<file path="config.mk">
export PLATFORM = asap7
export DESIGN_NAME = vram_write_arbiter
export DESIGN_NICKNAME = d
export VERILOG_FILES = /design/src/rtl/vram_write_arbiter.sv
export SDC_FILE = /design/constraint.sdc
export NUM_CORES = 1
export LEC_CHECK = 0
export BUFFER_PORTS_ARGS = -buffer_cell BUFx2_ASAP7_75t_R
export CAP_MARGIN = 20
export CORE_ASPECT_RATIO = 1.75
export CORE_MARGIN = 3
export CORE_UTILIZATION = 40
export CORNER = BC
export DETAILED_ROUTE_END_ITERATION = 8
export MAX_ROUTING_LAYER = M5
export SYNTH_ARGS = -nofsm -noshare
export SYNTH_HDL_FRONTEND = slang
export SYNTH_SLANG_ARGS = --single-unit
</file>
<file path="constraint.sdc">
# times in ps, capacitances in fF
create_clock -name clk_i -period 528 [get_ports clk_i]
set_input_delay 105.6 -clock clk_i [delete_from_list [all_inputs] [get_ports clk_i]]
set_output_delay 105.6 -clock clk_i [all_outputs]
set_load 1 [all_outputs]
</file>
<file path="src/rtl/vram_write_arbiter.sv">
// rtl/vram_write_arbiter.sv - round-robin write-port arbiter for the character video RAM with full-screen clear
module vram_write_arbiter #(
  parameter int ADDR_W       = 12,
  parameter int DATA_W       = 8,
  parameter int SCREEN_CELLS = 2100
) (
  input  logic              clk_i,
  input  logic              rst_i,
  input  logic [2:0]        req_i,
  input  logic [ADDR_W-1:0] addr0_i,
  input  logic [ADDR_W-1:0] addr1_i,
  input  logic [ADDR_W-1:0] addr2_i,
  input  logic [DATA_W-1:0] data0_i,
  input  logic [DATA_W-1:0] data1_i,
  input  logic [DATA_W-1:0] data2_i,
  output logic [2:0]        gnt_o,
  input  logic              clr_start_i,
  output logic              clr_busy_o,
  output logic              wr_en_o,
  output logic [ADDR_W-1:0] wr_addr_o,
  output logic [DATA_W-1:0] wr_data_o,
  output logic [7:0]        drop_cnt_o
);

  localparam int                CNT_W     = $clog2(SCREEN_CELLS);
  localparam logic [CNT_W-1:0]  CNT_LAST  = CNT_W'(SCREEN_CELLS - 1);
  localparam logic [ADDR_W:0]   CELLS_LIM = (ADDR_W + 1)'(SCREEN_CELLS);

  typedef enum logic {ST_ARB, ST_CLEAR} state_t;

  state_t            state_q;
  logic [1:0]        ptr_q;
  logic [CNT_W-1:0]  clr_cnt_q;
  logic              wr_en_q;
  logic [ADDR_W-1:0] wr_addr_q;
  logic [DATA_W-1:0] wr_data_q;
  logic [7:0]        drop_cnt_q;

  logic [1:0]        p0, p1, p2;
  logic [1:0]        win_d;
  logic              any_d;
  logic              arb_ok;
  logic [2:0]        gnt_d;
  logic [ADDR_W-1:0] sel_addr;
  logic [DATA_W-1:0] sel_data;

  // Search order starts one past the last granted requester and wraps
  always_comb begin
    p0 = 2'd0;
    p1 = 2'd1;
    p2 = 2'd2;
    case (ptr_q)
      2'd0:    begin p0 = 2'd1; p1 = 2'd2; p2 = 2'd0; end
      2'd1:    begin p0 = 2'd2; p1 = 2'd0; p2 = 2'd1; end
      default: begin p0 = 2'd0; p1 = 2'd1; p2 = 2'd2; end
    endcase
  end

  // Pick the winner; clear and reset both suppress any grant
  always_comb begin
    win_d  = p0;
    any_d  = 1'b0;
    gnt_d  = 3'b000;
    arb_ok = (state_q == ST_ARB) && !clr_start_i && !rst_i;
    if (req_i[p0]) begin
      win_d = p0; any_d = 1'b1;
    end else if (req_i[p1]) begin
      win_d = p1; any_d = 1'b1;
    end else if (req_i[p2]) begin
      win_d = p2; any_d = 1'b1;
    end
    if (arb_ok && any_d) begin
      gnt_d[win_d] = 1'b1;
    end
  end

  // Route the winner's address and data toward the write registers
  always_comb begin
    sel_addr = addr0_i;
    sel_data = data0_i;
    case (win_d)
      2'd1:    begin sel_addr = addr1_i; sel_data = data1_i; end
      2'd2:    begin sel_addr = addr2_i; sel_data = data2_i; end
      default: begin sel_addr = addr0_i; sel_data = data0_i; end
    endcase
  end

  // Arbitration / clear state machine with registered port-A outputs
  always_ff @(posedge clk_i or posedge rst_i) begin
    if (rst_i) begin
      state_q    <= ST_ARB;
      ptr_q      <= 2'd2;
      clr_cnt_q  <= '0;
      wr_en_q    <= 1'b0;
      wr_addr_q  <= '0;
      wr_data_q  <= '0;
      drop_cnt_q <= 8'd0;
    end else begin
      case (state_q)
        ST_ARB: begin
          if (clr_start_i) begin
            state_q   <= ST_CLEAR;
            clr_cnt_q <= '0;
            wr_en_q   <= 1'b0;
          end else if (|gnt_d) begin
            ptr_q <= win_d;
            if ({1'b0, sel_addr} < CELLS_LIM) begin
              wr_en_q   <= 1'b1;
              wr_addr_q <= sel_addr;
              wr_data_q <= sel_data;
            end else begin
              // Off-screen writes are consumed so the requester is not stuck
              wr_en_q <= 1'b0;
              if (drop_cnt_q != 8'hFF) begin
                drop_cnt_q <= drop_cnt_q + 8'd1;
              end
            end
          end else begin
            wr_en_q <= 1'b0;
          end
        end
        ST_CLEAR: begin
          wr_en_q   <= 1'b1;
          wr_addr_q <= ADDR_W'(clr_cnt_q);
          wr_data_q <= '0;
          if (clr_cnt_q == CNT_LAST) begin
            state_q <= ST_ARB;
          end else begin
            clr_cnt_q <= clr_cnt_q + 1'b1;
          end
        end
      endcase
    end
  end

  assign gnt_o      = gnt_d;
  assign clr_busy_o = (state_q == ST_CLEAR);
  assign wr_en_o    = wr_en_q;
  assign wr_addr_o  = wr_addr_q;
  assign wr_data_o  = wr_data_q;
  assign drop_cnt_o = drop_cnt_q;

endmodule

</file>
Word-level counts from Yosys, hierarchy flattened

Index checks and enable logic that the tools add are counted.

Output and inout bits: 33
Flip-flop bits (word level): 44
Bits of input ports: 66

Bitwise gates (word level): 3
Equality and inequality tests: 10
Multiplexer cells: 38
Reduce and logical (&&, ||, !) cells: 12
Order comparisons: 6
Add/sub/neg operators: 2

Operators by type and width:

| operator                                                    | number |
|---|---|
| one-hot mux 12 bit (2 select lines)                         | 3 |
| 2-to-1 mux 12 bit                                           | 5 |
| one-hot mux 8 bit (2 select lines)                          | 2 |
| 2-to-1 mux 8 bit                                            | 3 |
| adder 12 x 1 -> 12 bit (second input constant)              | 1 |
| equality test 12 bit (second input constant)                | 1 |
| less-than comparator 12 bit (second input constant)         | 1 |
| less-than comparator 2 x 3 -> 1 bit (second input constant) | 4 |
| 2-to-1 mux 1 bit                                            | 12 |
| one-hot mux 2 bit (2 select lines)                          | 3 |
| adder 8 x 1 -> 8 bit (second input constant)                | 1 |
| != test 8 bit (second input constant)                       | 1 |
| binary-select mux 1 bit (select 2 bit)                      | 3 |
| 2-to-1 mux 2 bit                                            | 3 |
| != test 2 bit (second input constant)                       | 3 |
| AND reduction 3 bit                                         | 2 |
| AND reduction 5 bit                                         | 1 |
| equality test 2 x 1 -> 1 bit (second input constant)        | 2 |
| logical AND 1 bit                                           | 4 |
| != test 2 x 1 -> 1 bit (second input constant)              | 2 |
| one-hot mux 1 bit (2 select lines)                          | 2 |
| 2-to-1 mux 3 bit                                            | 1 |
| inverter 1 bit                                              | 3 |
| OR reduction 3 bit                                          | 1 |
| other kinds (6)                                             | 7 |

Depth between registers and ports, before layout

Gate-level depths: netlist of the first run.

Depth after elaboration: 16
Mapped depth: 10

Worst setup path before layout of the first run

No wires, ideal clock.

Path kind: input to output
From: in rst_i
To: out gnt_o[1]
Arrival: 298.8 ps
Slack: 123.6 ps
Data required time: 422.4 ps
Cell stages on the path: 4
Path through: INVx1 AND3x1 BUFx2 AND2x2

Word-level cells in the longest chain between the ends: 4

RTL lines:

| item                               | line | source |
|---|---|---|
| from (decl)                        | 8    | `input logic rst_i,` |
| logical NOT 1 bit (no source line) | n/a  |  |
| logical AND 1 bit                  | 64   | `arb_ok = (state_q == ST_ARB) && !clr_start_i && !rst_i;` |
| logical AND 1 bit                  | 72   | `if (arb_ok && any_d) begin` |
| 2-to-1 mux 3 bit                   | 72   |  |
| to (decl)                          | 16   | `output logic [2:0] gnt_o,` |

Every way passes these cells.

Worst setup path in the final report of the first run

From: reg state_q, in the netlist clr_busy_o
To: out gnt_o[1]

Word-level cells in the longest chain between the ends: 5

RTL lines:

| item                            | line | source |
|---|---|---|
| from (decl)                     | 31   | `state_t state_q;` |
| from (signal assigned)          | 91   | `state_q <= ST_ARB;` |
| from (signal assigned)          | 102  | `state_q <= ST_CLEAR;` |
| from (signal assigned)          | 127  | `state_q <= ST_ARB;` |
| inverter 1 bit (no source line) | n/a  |  |
| logical AND 1 bit (2 in series) | 64   |  |
| logical AND 1 bit               | 72   |  |
| 2-to-1 mux 3 bit                | 72   |  |

Every way passes these cells.

==> impl_metrics.json, run 1 <==
{
  "status": "complete, no violations",
  "cts_max_level": 2,
  "placed_cell_area_um2": 55.8,
  "intPower_uw": 135,
  "drive_gt1_frac": 0.424,
  "whs_ps": 43.3,
  "ios": 99,
  "syn_area_per_cell_um2": 0.139,
  "tritoncts": "done",
  "pre_cts_slack_ps": 164,
  "final.setup.tns_ps": 0,
  "p_comb_frac": 0.208,
  "synth_top_area_share": 0.369,
  "dr.pass1.iters": 4,
  "ys_ff_latch": 44,
  "period_share": 0.723,
  "cp-end-kind": "output pin",
  "r2r_slack_ps": 218,
  "setup_ws_ps": 146,
  "syn2layout_area_growth_pct": 25.3,
  "crit_required_ps": 422,
  "grt_pass1_vias": 3589,
  "avgViaCountPerCell": 6.68,
  "fill_cells": 650,
  "die-area_um2": 281,
  "worstPathArrival_ps": 276,
  "max_freq_mhz": 2620,
  "vias": 3754,
  "finalNetCount": 525,
  "ctsRootBufferMaster": "BUFx4",
  "holdPathEnd": "drop_cnt_o[1]",
  "rr_endpoint": "drop_cnt_o[6]",
  "clk_pin_slew_ps": 19,
  "wire_per_inst_um": 2.35,
  "finalClockSkew_ps": 2.64,
  "whs_path_depth": 1,
  "grt_overflow": 0,
  "cts_sinks": 44,
  "worstMarginPinSlew_ps": 104,
  "clock_latency_ps": 43,
  "min_from": "drop_cnt_o[1]",
  "rr_worst_depth": 6,
  "gp_congestion": 0.596,
  "slew_headroom": 0.675,
  "cts_resized": 0,
  "rows": 51,
  "numCtsBuffers": 5,
  "grt_max_degree": 45,
  "seqPwrFrac": 0.404,
  "hold_violations": 0,
  "path_class": "reg2out",
  "pwr-share-clk": 0.388,
  "core_um2": 110,
  "ir_drop_v": 0.00142,
  "dp_hpwl_um": 1090,
  "drv_slew": 0,
  "cts_setup_buffers": 0,
  "cts_hold_buffers": 0,
  "io_buffers": 98,
  "syn_inst": 326,
  "final_area_um2": 56.6,
  "antenna_left": 0,
  "initial_core_util": 0.410,
  "finalSetupViolCount": 0,
  "period_minus_slack_ps": 382,
  "yosys_warnings": 1,
  "synth_area_um2": 45.2,
  "cts_max_path_buffers": 2,
  "hold_class": "reg2reg",
  "yosysTopAreaCell": "DFFASRHQNx1",
  "timing.rr.start": "clr_busy_o",
  "antenna_cells": 0,
  "synth_cell_types": 36,
  "rsz0062_at_grt": "false",
  "drc": 0,
  "track_usage": 0.0718,
  "ys_seq_area_frac": 0.369,
  "swShare": 0.319,
  "synthTopCellsByArea": "DFFASRHQNx1 37%, OA21x2 6.6%, AO221x1 5.5%",
  "grt_pass1_wl_um": 1970,
  "crit_fanout": 17,
  "die_h_um": 20.1,
  "routed_wirelength_um": 1320,
  "switching_power_uw": 63.6,
  "die_w_um": 14.0,
  "start_kind": "register",
  "p_leak_uw": 0.0323,
  "drtIter0Drc": 92,
  "drv_cap": 0,
  "pwr_density_cell_nw_per_um2": 3520
}
## critical path, cell delays in order (launching register included)
cell and delay, ps:
DFFASRHQNx1 75, BUFx3 36, AND2x2 19, AND3x1 54, AND2x2 27, BUFx2 14
## how the worst max path moves through the flow
stage / startpoint / endpoint / slack (ps) / depth (start not counted)
2_1_floorplan: rst_i / gnt_o[1] / 124 / 4
3_3_place_gp: req_i[1] / wr_addr_o[5] / 169 / 8
3_5_place_dp: req_i[1] / wr_addr_o[1] / 164 / 8
4_1_cts: clr_busy_o / gnt_o[1] / 147 / 5
5_1_grt: clr_busy_o / gnt_o[1] / 138 / 5
6_report: clr_busy_o / gnt_o[1] / 146 / 5
## metrics by stage
step / instances / total power [µW] / util
5_1_grt: 562 / 205 / 0.514
6_report: 562 / 199 / 0.514
2_1_floorplan: 369 / 111 / -
3_5_place_dp: 554 / 124 / 0.507
3_3_place_gp: 554 / 124 / 0.507
4_1_cts: 562 / 200 / 0.514
## cells in the mapped netlist
cell and n:
OR2x2 7, OAI21x1 8, BUFx3 2, NAND2x1 7, BUFx2 10, AND2x2 18, AO211x2 1, INVx1 41
BUFx6f 3, XNOR2x2 5, DFFASRHQNx1 44, AND5x1 1, AND3x1 19, XNOR2x1 2, AND4x1 10, OR5x1 2
AO22x1 10, AO21x1 17, OA21x2 29, AO221x1 17, INVx2 2, OAI22x1 7, XOR2x2 4, AOI221x1 6
OA211x2 13, OR3x1 12, BUFx4f 2, OR4x1 9, NOR2x1 9, AO31x2 1, AO222x2 2, AO21x2 1
OA33x2 1, OA31x2 1, TIEHIx1 1, OR2x6 2
## kinds of logic after synthesis
logic type	synth area share
XOR/XNOR	0.0397
AO/OA/AOI/OAI	0.315
buffers and inverters	0.0772
flip-flops	0.369
AND/OR/NAND/NOR	0.198
other	0.000969
## power by group through the flow
| stage | sequential [µW] | clock, µW | combinational (µW) |
|---|---|---|---|
| final | 80.3 | 77.3 | 41.5 |
| after global routing | 80.2 | 81.3 | 43.7 |
| after CTS | 80.4 | 78.0 | 41.4 |
| after detailed placement | 82.9 | 0 | 41.4 |
| after global placement | 82.9 | 0 | 41.2 |
| after floorplan | 83.0 | 0 | 27.6 |
## sequential cells by signal, indices dropped and copies added (netlist names)
| name | cells |
|---|---|
| wr_en_o | 1 |
| wr_data_o | 8 |
| clr_busy_o | 1 |
| drop_cnt_o | 8 |
| wr_addr_o | 12 |
| clr_cnt_q | 12 |
| ptr_q | 2 |
## metal layers
layer / wire length (µm) / up-vias / track usage
M1: - / 1415 / -
M2: 423 / 2081 / 0.0983
M3: 632 / 202 / 0.111
M4: 193 / 56 / 0.0403
M5: 70 / 0 / 0.0204
M6: 0 / 0 / -
M7: 0 / - / -
## placed cells by master, fill, tap and decap left out, types with 2 or more instances in the layout
cell         netlist  final
OA211x2           13     13
AO221x1           17     17
OR4x1              9      9
OAI22x1            7      7
OR3x1             12     12
XNOR2x1            2      2
OR5x1              2      2
XOR2x2             4      4
DFFASRHQNx1       44     44
AND4x1            10     10
TIEHIx1            1     44
AO22x1            10     10
BUFx4              0      5
OA21x2            29     29
OAI21x1            8      8
OR2x2              7      7
INVx2              2      2
OR2x6              2      2
XNOR2x2            5      5
BUFx2             10    100
BUFx3              2      2
AO222x2            2      2
INVx1             41     41
NOR2x1             9      9
AND2x2            18     18
NAND2x1            7      7
AO21x1            17     17
AOI221x1           6      6
AND3x1            19     19
## final cells by class
type | count | area [µm²] | share of cell area
tie | 44 | 1.92 | 0.0340
timing repair buffer | 100 | 7.32 | 0.129
sequential | 44 | 16.7 | 0.295
tap | 102 | 2.97 | 0.0526
inverter | 43 | 1.91 | 0.0338
multi-input combinational | 221 | 24.9 | 0.441
clock buffer | 8 | 0.831 | 0.0147
(Power assumes the default switching activity.)
==> run 2, diff against run 1 <==
--- a/config.mk
+++ b/config.mk
@@ -5,6 +5,7 @@
 export SDC_FILE = /design/constraint.sdc
 export NUM_CORES = 1
 export LEC_CHECK = 0
+export ABC_AREA = 1
 export BUFFER_PORTS_ARGS = -buffer_cell BUFx2_ASAP7_75t_R
 export CAP_MARGIN = 20
 export CORE_ASPECT_RATIO = 1.75
==> constraint.sdc (replaced) <==
# times in ps, capacitances in fF
create_clock -name clk_i -period 380 [get_ports clk_i]
set_input_delay 76 -clock clk_i [delete_from_list [all_inputs] [get_ports clk_i]]
set_output_delay 76 -clock clk_i [all_outputs]
set_load 1 [all_outputs]
==> impl_metrics.json, run 2 <==
{
  "status": "complete, no violations",
  "cts_hold_buffers": 0,
  "final.setup.tns_ps": 0,
  "vias": 3726,
  "antenna_left": 0,
  "yosysTopAreaCell": "DFFASRHQNx1",
  "avgViaCountPerCell": 5.66,
  "die-area_um2": 299,
  "synth.most_common_cell": "INVx1",
  "cts_sinks": 44,
  "synth_area_um2": 49.6,
  "cts_max_level": 2,
  "drv_slew": 0,
  "finalNetCount": 617,
  "period_minus_slack_ps": 364,
  "die_w_um": 14.4,
  "cp-end-kind": "output pin",
  "post-route-util": 0.538,
  "io_buffers": 98,
  "wirelength_m2_um": 387,
  "synthTopCellsByArea": "DFFASRHQNx1 34%, NOR2x1 8.1%, NAND2x2 7.9%",
  "finalSetupViolCount": 0,
  "rr_worst_depth": 18,
  "initial_core_util": 0.414,
  "syn_inst": 383,
  "hold_violations": 0,
  "ctsRootBufferMaster": "BUFx4",
  "gp_congestion": 0.584,
  "grt_overflow": 0,
  "path_class": "reg2out",
  "crit_required_ps": 304,
  "ir_drop_v": 0.00261,
  "clk_pin_slew_ps": 21,
  "period_share": 0.959,
  "slew_headroom": 0.579,
  "timing.rr.start": "ptr_q[0]",
  "synth_ff_type": "DFFASRHQNx1",
  "grt_max_degree": 45,
  "hold_class": "reg2reg",
  "yosys_warnings": 1,
  "holdPathEnd": "drop_cnt_o[2]",
  "cts_max_path_buffers": 2,
  "worstPathArrival_ps": 288,
  "pwr_density_cell_nw_per_um2": 13200,
  "dr_wl_m4_um": 96,
  "synth_cell_types": 26,
  "r2r_slack_ps": 19,
  "wl_m3_um": 673,
  "rows": 53,
  "antenna_cells": 0,
  "numCtsBuffers": 5,
  "drc": 0,
  "final_cell_mix": "98 x BUFx2, 66 x INVx1, 46 x NOR2x1",
  "clock_latency_ps": 44,
  "routed_wirelength_um": 1310,
  "rr_endpoint": "wr_addr_o[6]",
  "min_from": "drop_cnt_o[2]",
  "crit_fanout": 10,
  "worstMarginPinSlew_ps": 135,
  "dr.pass1.iters": 4,
  "finalClockSkew_ps": 2.82,
  "cts_resized": 0,
  "start_kind": "register",
  "ios": 99,
  "p_leak_uw": 0.0354,
  "core_um2": 120,
  "syn_area_per_cell_um2": 0.129,
  "tritoncts": "done",
  "ys_ff_latch": 44,
  "grt_pass1_vias": 3682,
  "synthTopCellsByCount": "66 x INVx1, 46 x NOR2x1, 44 x DFFASRHQNx1",
  "wire_per_inst_um": 2.00,
  "syn2layout_area_growth_pct": 30.0,
  "synth_top_area_share": 0.336,
  "die_h_um": 20.7,
  "synthArstFlopShare": 1.00,
  "dp_hpwl_um": 1150,
  "whs_path_depth": 1,
  "track_usage": 0.0696,
  "grt_pass1_wl_um": 2010,
  "drive_gt1_frac": 0.348,
  "layout_commonest_cell": "BUFx2",
  "max_freq_mhz": 2740,
  "ys_seq_area_frac": 0.336,
  "drv_cap": 0,
  "rsz0062_at_grt": "false",
  "crit_start": "ptr_q[1]",
  "drtIter0Drc": 76
}
-- run 2: worst max path at each step --
stage | slack, ps | to | depth (start not counted)
3_5_place_dp | 4 | wr_addr_o[6] | 19
3_3_place_gp | 6 | wr_addr_o[7] | 19
4_1_cts | 7 | gnt_o[0] | 13
6_report | 16 | gnt_o[0] | 13
5_1_grt | 4 | gnt_o[0] | 13
2_1_floorplan | 10 | wr_addr_o[11] | 18
-- run 2: cells by family after synthesis --
family | Yosys count | share of synthesized area
buf+inv | 82 | 0.0859
other cells | 1 | 0.000882
compound gates | 82 | 0.194
flops | 44 | 0.336
xor+xnor | 8 | 0.0259
simple gates | 166 | 0.357
-- run 2: layout make-up --
type	instances	area, µm²
Tap cell	106	3.09
Sequential cell	44	16.7
Fill cell	720	55.3
Multi-Input combinational cell	256	28.6
Clock inverter	2	0.175
Timing Repair Buffer	130	10.1
Clock buffer	6	0.685
Inverter	70	3.16
Tie cell	44	1.92
-- run 2: per-stage QoR --
stage | power, µW | instance area (µm²) | hold slack (ps) | setup slack [ps] | cells
CTS | 857 | 64.3 | 38.3 | 6.53 | 657
floorplan | 633 | 51.5 | 36.9 | 10.2 | 426
finish | 851 | 64.4 | 37.9 | 15.7 | 658
detailed placement | 743 | 62.9 | 38.3 | 4.35 | 643
global placement | 738 | 62.9 | 37.8 | 6.21 | 643
global route | 887 | 64.4 | 39.2 | 3.58 | 658
-- run 2: timing repair --
action                                  CTS  global route
setup buffers                             6             1
endpoints found under the hold margin     0             0
pin swaps                                 1             1
endpoints found under the setup margin    1             1
-- run 2: worst max-delay path, stage by stage (launching register included) --
cell         delay [ps]
DFFASRHQNx1          45
BUFx6f               18
BUFx3                16
NOR2x1               11
INVx1                14
NAND3x1              17
OAI21x1              18
NAND2x2              16
NAND2x2              11
NAND2x2              13
INVx3                 9
BUFx3                20
AND2x2               17
BUFx2                14
-- run 2: report_power, final --
part | switching (µW) | internal [µW] | leakage (µW) | total [µW]
logic | 278 | 214 | 0.0298 | 493
registers | 32.9 | 215 | 0.00502 | 248
clock network | 63.1 | 47.1 | 0.000663 | 110
total | 374 | 477 | 0.0354 | 851
-- run 2: layer usage --
layer,track usage,vias up,share of wire
M1,-,1516,-
M2,0.0873,1971,0.29
M3,0.113,166,0.51
M4,0.0209,73,0.073
M5,0.0397,0,0.12
M6,-,0,0
M7,-,-,0
==> run 3, diff against run 2 <==
--- a/config.mk
+++ b/config.mk
@@ -10,7 +10,7 @@
 export CAP_MARGIN = 20
 export CORE_ASPECT_RATIO = 1.75
 export CORE_MARGIN = 3
-export CORE_UTILIZATION = 40
+export CORE_UTILIZATION = 30
 export CORNER = BC
 export DETAILED_ROUTE_END_ITERATION = 8
 export MAX_ROUTING_LAYER = M5
==> impl_metrics.json, run 3 (synthesized netlist as in run 2, its figures left out) <==
{
  "cp-end-kind": "output pin",
  "finalSetupViolCount": 0,
  "cts_sinks": 44,
  "antenna_left": 0,
  "vias": 3702,
  "numCtsBuffers": 5,
  "pwr_density_cell_nw_per_um2": 13100,
  "drv_cap": 0,
  "final.setup.tns_ps": 0,
  "dr.pass1.iters": 4,
  "die_h_um": 23.0,
  "switching_power_uw": 371,
  "grt_pass1_wl_um": 2050,
  "cts_max_path_buffers": 2,
  "cpPeakStageDelay_ps": 54,
  "drc": 0,
  "initial_core_util": 0.306,
  "start_kind": "register",
  "intPower_uw": 476,
  "io_buffers": 98,
  "pwr-share-clk": 0.134,
  "clock_latency_ps": 44,
  "finalNetCount": 610,
  "crit_required_ps": 304,
  "seqPwrFrac": 0.292,
  "period_share": 0.968,
  "cp_top_family": "simple AND/OR/NAND/NOR gates",
  "slew_headroom": 0.661,
  "grt_max_degree": 45,
  "rsz0062_at_grt": "true",
  "ir_drop_v": 0.00313,
  "worstMarginPinSlew_ps": 108,
  "die-area_um2": 362,
  "path_class": "reg2out",
  "max_freq_mhz": 2720,
  "drv_slew": 0,
  "cpMaxStageDelayCell": "DFFASRHQNx1",
  "die_w_um": 15.7,
  "ctsRootBufferMaster": "BUFx4",
  "core_um2": 162,
  "ios": 99,
  "dp_hpwl_um": 1170,
  "layout_commonest_cell": "BUFx2",
  "hold_violations": 0,
  "wire_per_inst_um": 1.98,
  "hold_class": "reg2reg",
  "clk_pin_slew_ps": 19,
  "routed_wirelength_um": 1320,
  "p_comb_frac": 0.573,
  "drtIter0Drc": 65,
  "whs_ps": 38.0,
  "finalClockSkew_ps": 3.07,
  "status": "complete, no violations",
  "fill_cells": 880,
  "antenna_cells": 0,
  "grt_overflow": 0,
  "drive_gt1_frac": 0.343,
  "period_minus_slack_ps": 368,
  "swShare": 0.438,
  "avgViaCountPerCell": 5.53,
  "crit_fanout": 11,
  "cts_max_level": 2,
  "grt_pass1_vias": 3701,
  "tritoncts": "done",
  "worstPathArrival_ps": 292,
  "syn2layout_area_growth_pct": 30.3,
  "final_cell_mix": "98 x BUFx2, 65 x INVx1, 46 x NOR2x1",
  "crit_buf_inv": 6,
  "rows": 62,
  "track_usage": 0.0583,
  "p_leak_uw": 0.0351,
  "gp_congestion": 0.631,
  "crit_path_cell_trace": "BUFx6f, BUFx6f, NAND3x1, NAND2x1, NAND2x1, INVx1, OAI21x1, NAND2x2, NAND2x2, INVx3, BUFx3, AND2x2, BUFx2"
}
-- run 3: cell types whose count changed in the layout (fill, tap and decap cells not counted), sizes merged --
| cell | previous run | this run |
|---|---|---|
| BUF | 136 | 129 |
-- run 3: final timing paths --
path / from / to / slack, ps / cells past startpoint
min in group asynchronous: rst_i / wr_data_o[2] / 64 / 3
hold reg to reg: wr_data_o[6] / wr_data_o[6] / 38 / 1
setup / recovery: ptr_q[0] / gnt_o[0] / 12 / 13
hold / removal: wr_data_o[6] / wr_data_o[6] / 38 / 1
max in group asynchronous: rst_i / ptr_q[1] / 272 / 3
setup reg to reg: ptr_q[0] / wr_addr_o[0] / 23 / 20
-- run 3: repair_timing --
item                                    in CTS  in global routing
pin swaps                                    2                  1
resized for setup                            1                  2
setup buffers                                8                  1
endpoints found under the setup margin       2                  2
hold buffers                                 0                  0
-- run 3: layout make-up --
type / count / area (µm²) / share of cell area
Clock inverter: 2 / 0.160 / 0.00248
Clock buffer: 6 / 0.744 / 0.0115
Tie cell: 44 / 1.92 / 0.0298
Inverter: 70 / 3.18 / 0.0492
Multi-Input combinational cell: 256 / 28.6 / 0.443
Sequential cell: 44 / 16.7 / 0.258
Tap cell: 124 / 3.62 / 0.0560
Timing Repair Buffer: 123 / 9.65 / 0.149
-- run 3: stage by stage --
step | area (µm²) | power (µW) | cells | util | setup slack (ps)
CTS | 64.5 | 854 | 668 | 0.398 | 1.97
detailed placement | 62.7 | 730 | 652 | 0.387 | -1.46
global placement | 62.7 | 726 | 652 | 0.387 | 2.60
finish | 64.6 | 847 | 669 | 0.399 | 12.0
global route | 64.6 | 886 | 669 | 0.399 | -0.742
floorplan | 51.5 | 633 | 426 | - | 10.2
-- run 3: layer usage --
layer,routed length (µm),GRT usage,part of all wire,vias up
M6,0,-,0,0
M3,661,0.0921,0.50,175
M4,130,0.0207,0.098,55
M1,-,-,-,1502
M5,78,0.0202,0.059,0
M7,0,-,0,-
M2,454,0.0850,0.34,1970
-- run 3: power by group through the flow --
| stage | Sequential (µW) | Combinational, µW | Clock, µW |
|---|---|---|---|
| after floorplan | 250 | 383 | 0 |
| after global placement | 253 | 473 | 0 |
| after detailed placement | 254 | 476 | 0 |
| after CTS | 248 | 489 | 116 |
| after global routing | 251 | 515 | 120 |
| final | 248 | 486 | 114 |
